### src/rtl/gen_scope_pkg.sv
// Shared types and constants for the nested-generate-scope reader and its shadow model.
package gen_scope_pkg;

  typedef enum logic [2:0] {
    GS_IDLE,
    GS_LOAD,
    GS_RUN,
    GS_LAST,
    GS_DONE
  } gs_state_t;

  localparam logic [1:0] GS_Z_INIT   = 2'b01;
  localparam logic [1:0] GS_XOR_MASK = 2'b11;
  localparam logic [3:0] GS_FAIL_MAX = 4'hF;

  // Swap the two bits of a 2-bit value (a 2-bit rotate in either direction).
  function automatic logic [1:0] gs_rotate(input logic [1:0] v);
    return {v[0], v[1]};
  endfunction

endpackage

### src/rtl/gen_scope_model.sv
// Shadow model of the scoped registers: tracks y and z independently and produces
// the value A.x is expected to hold, with optional bit-0 fault injection.
module gen_scope_model
  import gen_scope_pkg::*;
(
  input  logic       clk,
  input  logic       rst,
  input  logic       load,
  input  logic       step_en,
  input  logic [1:0] seed,
  input  logic       inj,
  output logic [1:0] exp
);

  logic [1:0] sy_q, sy_d;
  logic [1:0] sz_q, sz_d;
  logic [1:0] exp_q, exp_d;

  // Next shadow state: seed on load, advance y/z and form the expected x on each step.
  always_comb begin
    sy_d  = sy_q;
    sz_d  = sz_q;
    exp_d = exp_q;
    if (load) begin
      sy_d = seed;
      sz_d = GS_Z_INIT;
    end else if (step_en) begin
      exp_d = sy_q ^ GS_XOR_MASK ^ sz_q ^ {1'b0, inj};
      sy_d  = sy_q + 2'd1;
      sz_d  = gs_rotate(sz_q);
    end
  end

  // Shadow registers with synchronous reset.
  always_ff @(posedge clk) begin
    if (rst) begin
      sy_q  <= '0;
      sz_q  <= '0;
      exp_q <= '0;
    end else begin
      sy_q  <= sy_d;
      sz_q  <= sz_d;
      exp_q <= exp_d;
    end
  end

  assign exp = exp_q;

endmodule

### src/rtl/gen_scope_reader.sv
// Checker that drives registers living in nested named generate scopes (A, A.B, A.C)
// through relative, scope-qualified and module-qualified names, and compares A.x
// against an independent shadow model for N_STEPS cycles per run.
module gen_scope_reader
  import gen_scope_pkg::*;
#(
  parameter int N_STEPS = 8
) (
  input  logic       clk,
  input  logic       rst,
  input  logic       start,
  input  logic [1:0] seed,
  input  logic       inj,
  output logic       busy,
  output logic       done,
  output logic       pass,
  output logic [3:0] fail_count,
  output logic [1:0] x_out
);

  localparam logic [7:0] LAST_STEP = 8'(N_STEPS - 1);

  gs_state_t  state_q, state_d;
  logic [7:0] step_q, step_d;
  logic [3:0] fail_count_q, fail_count_d;
  logic       pass_q, pass_d;

  logic [1:0] x_d, y_d, z_d;
  logic       model_load, model_step, cmp_en;
  logic [1:0] exp_val;

  // The scopes under test; their registers are written only from the top level.
  if (1'b1) begin : A
    logic [1:0] x;
    logic [1:0] y_view;
    if (1'b1) begin : B
      logic [1:0] y;
    end
    if (1'b1) begin : C
      logic [1:0] z;
    end
    assign y_view = B.y;
  end

  gen_scope_model u_model (
    .clk     (clk),
    .rst     (rst),
    .load    (model_load),
    .step_en (model_step),
    .seed    (seed),
    .inj     (inj),
    .exp     (exp_val)
  );

  // Next-state, scoped-register updates and saturating mismatch counting.
  always_comb begin
    state_d      = state_q;
    step_d       = step_q;
    fail_count_d = fail_count_q;
    pass_d       = pass_q;
    x_d          = gen_scope_reader.A.x;
    y_d          = A.y_view;
    z_d          = A.C.z;
    model_load   = 1'b0;
    model_step   = 1'b0;
    cmp_en       = 1'b0;
    case (state_q)
      GS_IDLE: begin
        if (start) state_d = GS_LOAD;
      end
      GS_LOAD: begin
        y_d          = seed;
        z_d          = GS_Z_INIT;
        step_d       = '0;
        fail_count_d = '0;
        pass_d       = 1'b0;
        model_load   = 1'b1;
        state_d      = GS_RUN;
      end
      GS_RUN: begin
        x_d        = A.y_view ^ GS_XOR_MASK ^ A.C.z;
        y_d        = A.y_view + 2'd1;
        z_d        = gs_rotate(A.C.z);
        model_step = 1'b1;
        cmp_en     = (step_q != 8'd0);
        if (step_q == LAST_STEP) state_d = GS_LAST;
        else                     step_d  = step_q + 8'd1;
      end
      GS_LAST: begin
        cmp_en  = 1'b1;
        state_d = GS_DONE;
      end
      GS_DONE: begin
        pass_d  = (fail_count_q == 4'd0);
        state_d = GS_IDLE;
      end
      default: state_d = GS_IDLE;
    endcase
    if (cmp_en && (gen_scope_reader.A.x != exp_val) && (fail_count_q != GS_FAIL_MAX))
      fail_count_d = fail_count_q + 4'd1;
  end

  // State, counters and the scoped registers, all cleared by synchronous reset.
  always_ff @(posedge clk) begin
    if (rst) begin
      state_q                <= GS_IDLE;
      step_q                 <= '0;
      fail_count_q           <= '0;
      pass_q                 <= 1'b0;
      gen_scope_reader.A.x   <= '0;
      gen_scope_reader.A.B.y <= '0;
      gen_scope_reader.A.C.z <= '0;
    end else begin
      state_q                <= state_d;
      step_q                 <= step_d;
      fail_count_q           <= fail_count_d;
      pass_q                 <= pass_d;
      gen_scope_reader.A.x   <= x_d;
      gen_scope_reader.A.B.y <= y_d;
      gen_scope_reader.A.C.z <= z_d;
    end
  end

  assign busy       = (state_q == GS_LOAD) || (state_q == GS_RUN) || (state_q == GS_LAST);
  assign done       = (state_q == GS_DONE);
  assign pass       = pass_q;
  assign fail_count = fail_count_q;
  assign x_out      = gen_scope_reader.A.x;

endmodule

### config.mk
export PLATFORM = ihp-sg13g2
export DESIGN_NAME = gen_scope_reader
export DESIGN_NICKNAME = d
export VERILOG_FILES = /design/src/rtl/gen_scope_pkg.sv /design/src/rtl/gen_scope_model.sv /design/src/rtl/gen_scope_reader.sv
export SDC_FILE = /design/constraint.sdc
export NUM_CORES = 1
export LEC_CHECK = 0
export ABC_AREA = 1
export BUFFER_PORTS_ARGS = -buffer_cell sg13g2_buf_2
export CAP_MARGIN = 20
export CELL_PAD_IN_SITES_DETAIL_PLACEMENT = 2
export CELL_PAD_IN_SITES_GLOBAL_PLACEMENT = 2
export CORE_ASPECT_RATIO = 0.8
export CORE_MARGIN = 17
export CORE_UTILIZATION = 35
export CTS_BUF_LIST = sg13g2_buf_8
export DETAILED_ROUTE_END_ITERATION = 12
export PLACE_DENSITY_LB_ADDON = 0.15
export RECOVER_POWER = 50
export SLEW_MARGIN = 10
export SYNTH_ARGS = -nofsm -noshare
export SYNTH_HDL_FRONTEND = slang
export SYNTH_HIERARCHICAL = 1
export SYNTH_SLANG_ARGS = --single-unit
### constraint.sdc
create_clock -name clk -period 0.97 [get_ports clk]
set_input_delay 0.0485 -clock clk [delete_from_list [all_inputs] [get_ports clk]]
set_output_delay 0.0485 -clock clk [all_outputs]
set_load 0.005 [all_outputs]
==> impl_results.md, run 1 <==
- Worst Setup Start Kind: register
- P per Cell Area: 806 nW/um2
- Global-route wire length before repair: 12200 um
- Sequential area share after synthesis: 47.9%
- Post-route ant nets: 0
- Die X: 135 um
- End of the worst hold path: A.B.y[0]
- Top cells by area, synth: dfrbpq_1 (48%), nand2_1 (9.1%), a21oi_1 (7.0%)
- Top-count cell post-synth: nand2_1
- DRT Pass-1 Iters: 4
- Comb pwr share: 25.3%
- Synthesized area: 2860 um2
- Aggregate routed wire length: 9770 um
- Hold path cells: 3
- Initial drt markers: 89
- Synth cell types: 28
- CTS Buffer Depth: 2
- Most frequent cells after synthesis: nand2_1 (36), dfrbpq_1 (28), inv_1 (24)
- Net Switching: 0.000896 W
- Critical path peak fanout: 3
- GR Util All Layers: 7.14%
- Drt drc: 0
- Pin count of the biggest net entering global routing: 9
- Die ar.: 15500 um2
- WP data arrival: 1.15 ns
- Worst Skew: 0.00599 ns
- Worst r2r dst: u_model/exp[0]
- Clock sink count: 28
- Vias per Instance: 5.56
- RSZ-0062 raised after global routing: true
- Leakage: 233 nW
- CTS tree: built
- Share of cells above drive strength 1: 28.5%
- Initial antenna violation count: 0
- Status: finished, violations left
- Post-Synthesis Cells: 201
- Hold Startpoint: seed[0]
- CP Class: reg -> reg
- Yosys reg bits: 28
- Min-Delay Path Class: in -> reg
- Port-buffer cells: 14
- Diodes inserted: 0
- RR Startpoint: state_q[1]
- Fmax: 884 MHz
- Worst skew pair latency: 0.15 ns
- CP max stage delay: 0.21 ns
- Starting density of the core: 37.5%
- Height of the die: 115 um
- Most used DFF post-synth: dfrbpq_1
- Detail Route Metal4 WL: 202 um
- Hold Fails Final Rpt: 0
- Period utilization: 117%
- Internal power: 0.00249 W
- # Taps: 0
- HPWL after DPL: 4970 um
- Worst R2R Path Depth: 12
- Synthesized area per cell: 14.2 um2
- Detail Route Metal3 WL: 3920 um
- Slew Limit Fails: 0
- CP top delay family: simple AND/OR/NAND/NOR gates
- Final WS setup: -0.162 ns
- Post-layout net count: 328
- Worst reg-to-reg setup slack: -0.16 ns
- Area share of the largest cell type after synthesis: 47.9%
- CP bufs+invs: 5
- Critical path, cell by cell: inv_4, nor2_2, nand2_2, inv_4, buf_8, buf_8, inv_4, nor3_2, nand2_1, nand2_1, nor2b_2, nor2b_1
- YS warnings: 4
- Core area: 7620 um2
- Worst hold slack: 0.153 ns
- Min cycle time layout: 1.13 ns
- Clock power share: 21.7%
- Setup TNS: -1.85 ns
- Sequential share of power: 53.0%
- Max-fanout violation count: 0
- Worst path required time: 0.99 ns
- Crit-path slowest cell: dfrbpq_2
- Dominant cell type by area after synthesis: dfrbpq_1
- Critical path depth: 12
- Peak supply drop: 7.50 mV
- Hold buffers post-CTS: 0
- Most frequent CP cell: inv_4
- Max cap viols: 0
- Layout overhead on the synthesized area: 46.7%
- Worst-path clk slew: 0.04 ns
- Worst rel slew slack: 90.4%
- DR WL/cell: 30.2 um
- Failing checks: setup timing
- Number of top-level pins: 15
- CTS H-tree lvls: 2
- Clock root buffer: buf_8
- Crit path capture type: register
- Number of global-route vias before repair: 1857
- Wl on Metal2: 5640 um
- Count of final setup violators: 19
- Via count: 1796
- Overflow after GRT: 0
- Worst slew pin tran: 0.240 ns
- Total CTS buffers: 5
- GPL Wtd Cong: 0.459
- Final Util: 55.1%
- Std cell rows: 20
- Switching portion of total power: 26.5%
metrics by stage:
step | instance area [um2] | total power, W | setup WS (ns) | cells
after CTS | 3860 | 0.00310 | -0.0220 | 309
final | 4200 | 0.00338 | -0.162 | 323
after global routing | 4200 | 0.00351 | -0.222 | 323
after detailed placement | 3500 | 0.00232 | -0.0906 | 284
after floorplan | 3060 | 0.00211 | -0.0425 | 227
after global placement | 3500 | 0.00231 | -0.0508 | 284
power by group through the flow:
stage | logic (W) | clock network (W) | registers (W)
finish | 0.000855 | 0.000736 | 0.00179
CTS | 0.000604 | 0.000717 | 0.00178
floorplan | 0.000329 | 0 | 0.00178
detailed placement | 0.000530 | 0 | 0.00179
global placement | 0.000515 | 0 | 0.00179
global route | 0.000927 | 0.000782 | 0.00180
registers in the layout, indices dropped and copies added (netlist names):
name	cells
u_model/sz_q	2
step_q	8
u_model/sy_q	2
pass	1
u_model/exp	2
A.C.z	2
fail_count	4
state_q	3
A.B.y	2
x_out	2
cell usage in the layout (no fill, tap or decap), drive strengths merged:
cell type,count
inv,33
a221oi,1
xnor2,5
nor4,3
a22oi,2
nor2,21
nand3,13
buf,96
nand2,41
a21o,1
or2,1
nand2b,3
nor2b,4
xor2,2
tiehi,28
nor3,6
dfrbpq,28
and2,1
o21ai,12
a21oi,22
logic make-up (layout without fill, tap and decap cells):
| family | after synthesis | in the layout | synth area share, % |
|---|---|---|---|
| and+or+nand+nor | 93 | 93 | 27.1 |
| AOI/OAI and AO/OA | 38 | 38 | 12.5 |
| buffers and inverters | 33 | 129 | 8.37 |
| DFF | 28 | 28 | 47.9 |
| xor gates and xnor gates | 7 | 7 | 3.55 |
| other | 2 | 28 | 0.507 |
metal layers:
layer,vias to the layer above,part of all wire (%),global-route usage [%]
Metal5,-,0,0
Metal2,890,58,18.8
Metal4,0,2.1,0.124
Metal1,882,-,-
Metal3,24,40,10.7
how the worst max path moves through the flow:
stage | from | to | slack (ns)
after floorplan | state_q[1] | step_q[1] | -0.04
after CTS | state_q[1] | step_q[3] | -0.02
after detailed placement | step_q[4] | step_q[1] | -0.09
final | state_q[1] | u_model/exp[0] | -0.16
after global placement | state_q[0] | u_model/exp[0] | -0.05
after global routing | state_q[1] | u_model/exp[0] | -0.22
tightest hold or removal path, stage by stage:
cell and delay, ns:
buf_2 0.07, a22oi_1 0.08, a21oi_1 0.07
final cells by class:
type / count / area [um2]
fillers: 495 / 3420
multi-input cells: 138 / 1390
flip-flops and latches: 28 / 1380
repair buffers: 91 / 858
inverters: 30 / 232
tie cells: 28 / 203
clock buffers: 5 / 118
clock inverters: 3 / 16.3
repair_timing:
item	4_1_cts	5_1_grt
setup endpoints to repair	17	24
setup buffers	18	15
cloned	0	0
pin swaps	17	17
gates resized for setup	26	42
Note: power is estimated with default switching activity, not from simulation.
==> run 2, diff against run 1 <==
Settings changed: CORE_UTILIZATION 35 to 34.
Clock period 0.97 ns to 0.9 ns, I/O delays scaled along.
==> run 2 against run 1 <==
  * The run still ends with setup timing unresolved
  * Critical path depth fell by 2
  * Cell count fell by 0.62%
  * Largest power group unchanged
  * Hold slack got worse by 0.056 ns
  * Critical path type unchanged
==> impl_results.md, run 2 (synthesized netlist as in run 1, its figures left out) <==
- Vias per Instance: 5.47
- Final Util: 51.1%
- Max cap viols: 0
- GPL Wtd Cong: 0.452
- Port-buffer cells: 14
- Status: finished, violations left
- Diodes inserted: 0
- Drt drc: 0
- Net Switching: 0.000917 W
- Most frequent cells in the layout: buf_1 (60), tiehi (28), nand2_1 (23)
- CP top delay family: simple AND/OR/NAND/NOR gates
- CP max stage delay: 0.19 ns
- Critical path, cell by cell: nand2_2, nor2_2, inv_2, buf_1, nand2_2, nand3_1, buf_4, inv_8, nand2_1, a21oi_1
- Number of top-level pins: 15
- CP Class: reg -> reg
- Worst skew pair latency: 0.15 ns
- Internal power: 0.00266 W
- Worst reg-to-reg setup slack: -0.18 ns
- RR Startpoint: step_q[1]
- Fmax: 930 MHz
- Peak supply drop: 11.1 mV
- Initial antenna violation count: 0
- CTS tree: built
- Global-route wire length before repair: 11200 um
- Leakage: 261 nW
- CP bufs+invs: 4
- Worst rel slew slack: 91.2%
- Clock power share: 21.2%
- GR Util All Layers: 6.18%
- Worst hold slack: 0.0965 ns
- Sequential share of power: 53.9%
- Worst Setup Start Kind: register
- Comb pwr share: 24.9%
- CTS H-tree lvls: 2
- Die X: 137 um
- Crit-path slowest cell: dfrbpq_2
- Height of the die: 116 um
- Wl on Metal2: 5110 um
- Hold Fails Final Rpt: 0
- Total CTS buffers: 5
- Detail Route Metal3 WL: 3540 um
- Clock root buffer: buf_8
- Initial drt markers: 85
- Post-layout net count: 326
- Count of final setup violators: 27
- Layout overhead on the synthesized area: 45.0%
- Critical path origin: step_q[1]
- Aggregate routed wire length: 8850 um
- Share of cells above drive strength 1: 29.6%
- Worst Skew: 0.00410 ns
- Crit path capture type: register
- Core area: 8120 um2
- Worst slew pin tran: 0.220 ns
- Post-route ant nets: 0
- Most frequent CP cell: nand2_2
- Period utilization: 120%
- HPWL after DPL: 4850 um
- Worst path required time: 0.91 ns
- Min cycle time layout: 1.08 ns
- Detail Route Metal4 WL: 202 um
- Overflow after GRT: 0
- WP data arrival: 1.09 ns
- DRT Pass-1 Iters: 4
- Critical path peak fanout: 6
- Min-Delay Path Class: in -> reg
- Switching portion of total power: 25.6%
- Number of global-route vias before repair: 1859
- # Taps: 0
- Max-fanout violation count: 0
- Max FFs per register: 8
- Via count: 1757
- Hold path cells: 2
- Dpl ws: -0.0956 ns
- Pin count of the biggest net entering global routing: 9
- Worst r2r dst: step_q[3]
- Largest register by flop count: step_q
- DR WL/cell: 27.6 um
- End of the worst hold path: fail_count[1]
- Worst R2R Path Depth: 10
- Commonest non-fill, non-tap cell in the layout: buf_1
- Std cell rows: 21
- Die ar.: 15800 um2
- RSZ-0062 raised after global routing: true
- CTS Buffer Depth: 2
- Starting density of the core: 35.3%
- Clock sink count: 28
- Failing checks: setup timing
- Worst-path clk slew: 0.03 ns
- Hold Startpoint: rst
- Slew Limit Fails: 0
- P per Cell Area: 863 nW/um2
- Final WS setup: -0.176 ns
## run 2: changes by cell type in the layout (fill, tap and decap cells not counted), moves of 2 or more
cell and delta:
buf_8 -3, a21oi_2 +2, nor2b_1 +2, nor2b_2 -2, buf_2 +9, a21oi_1 -2, buf_1 -8
## run 2: repair_timing
| item | 4_1_cts | 5_1_grt |
|---|---|---|
| pin swaps | 18 | 18 |
| hold buffers | 0 | 0 |
| cloned | 0 | 0 |
| setup buffers | 13 | 8 |
| endpoints found under the setup margin | 24 | 26 |
| gates resized for setup | 37 | 31 |
## run 2: cell type report
class,instances,area (um2)
clock buffer,5,118
clock inverter,3,16.3
fill,556,3970
inverter,30,238
multi-input combinational,138,1380
sequential,28,1380
tie,28,203
timing repair buffer,89,811
## run 2: worst max-delay path by stage
stage / endpoint / slack (ns) / cells after the start
2_1_floorplan: step_q[1] / -0.11 / 10
3_3_place_gp: u_model/exp[0] / -0.07 / 9
3_5_place_dp: step_q[7] / -0.1 / 10
4_1_cts: fail_count[0] / -0.07 / 8
5_1_grt: step_q[3] / -0.31 / 10
6_report: step_q[3] / -0.18 / 10
## run 2: per-layer routing
| layer | global-route usage (%) | up-vias | share of wire, % |
|---|---|---|---|
| Metal4 | 0 | 0 | 2.3 |
| Metal5 | 0 | - | 0 |
| Metal2 | 15.0 | 848 | 58 |
| Metal1 | - | 882 | - |
| Metal3 | 10.1 | 27 | 40 |
## run 2: power by group through the flow
| stage | sequential [W] | combinational, W | clock (W) |
|---|---|---|---|
| 2_1_floorplan | 0.00192 | 0.000358 | 0 |
| 3_3_place_gp | 0.00193 | 0.000588 | 0 |
| 3_5_place_dp | 0.00193 | 0.000606 | 0 |
| 4_1_cts | 0.00192 | 0.000707 | 0.000771 |
| 5_1_grt | 0.00194 | 0.000979 | 0.000825 |
| 6_report | 0.00193 | 0.000892 | 0.000759 |
## run 2: through the flow
| step | cell area [um2] | TNS, ns | total power [W] | std cells |
|---|---|---|---|---|
| finish | 4150 | -2.82 | 0.00358 | 321 |
| global route | 4150 | -5.24 | 0.00374 | 321 |
| CTS | 3950 | -0.795 | 0.00339 | 314 |
| detailed placement | 3580 | -1.47 | 0.00254 | 293 |
| global placement | 3580 | -0.708 | 0.00252 | 293 |
| floorplan | 3060 | -0.844 | 0.00228 | 227 |
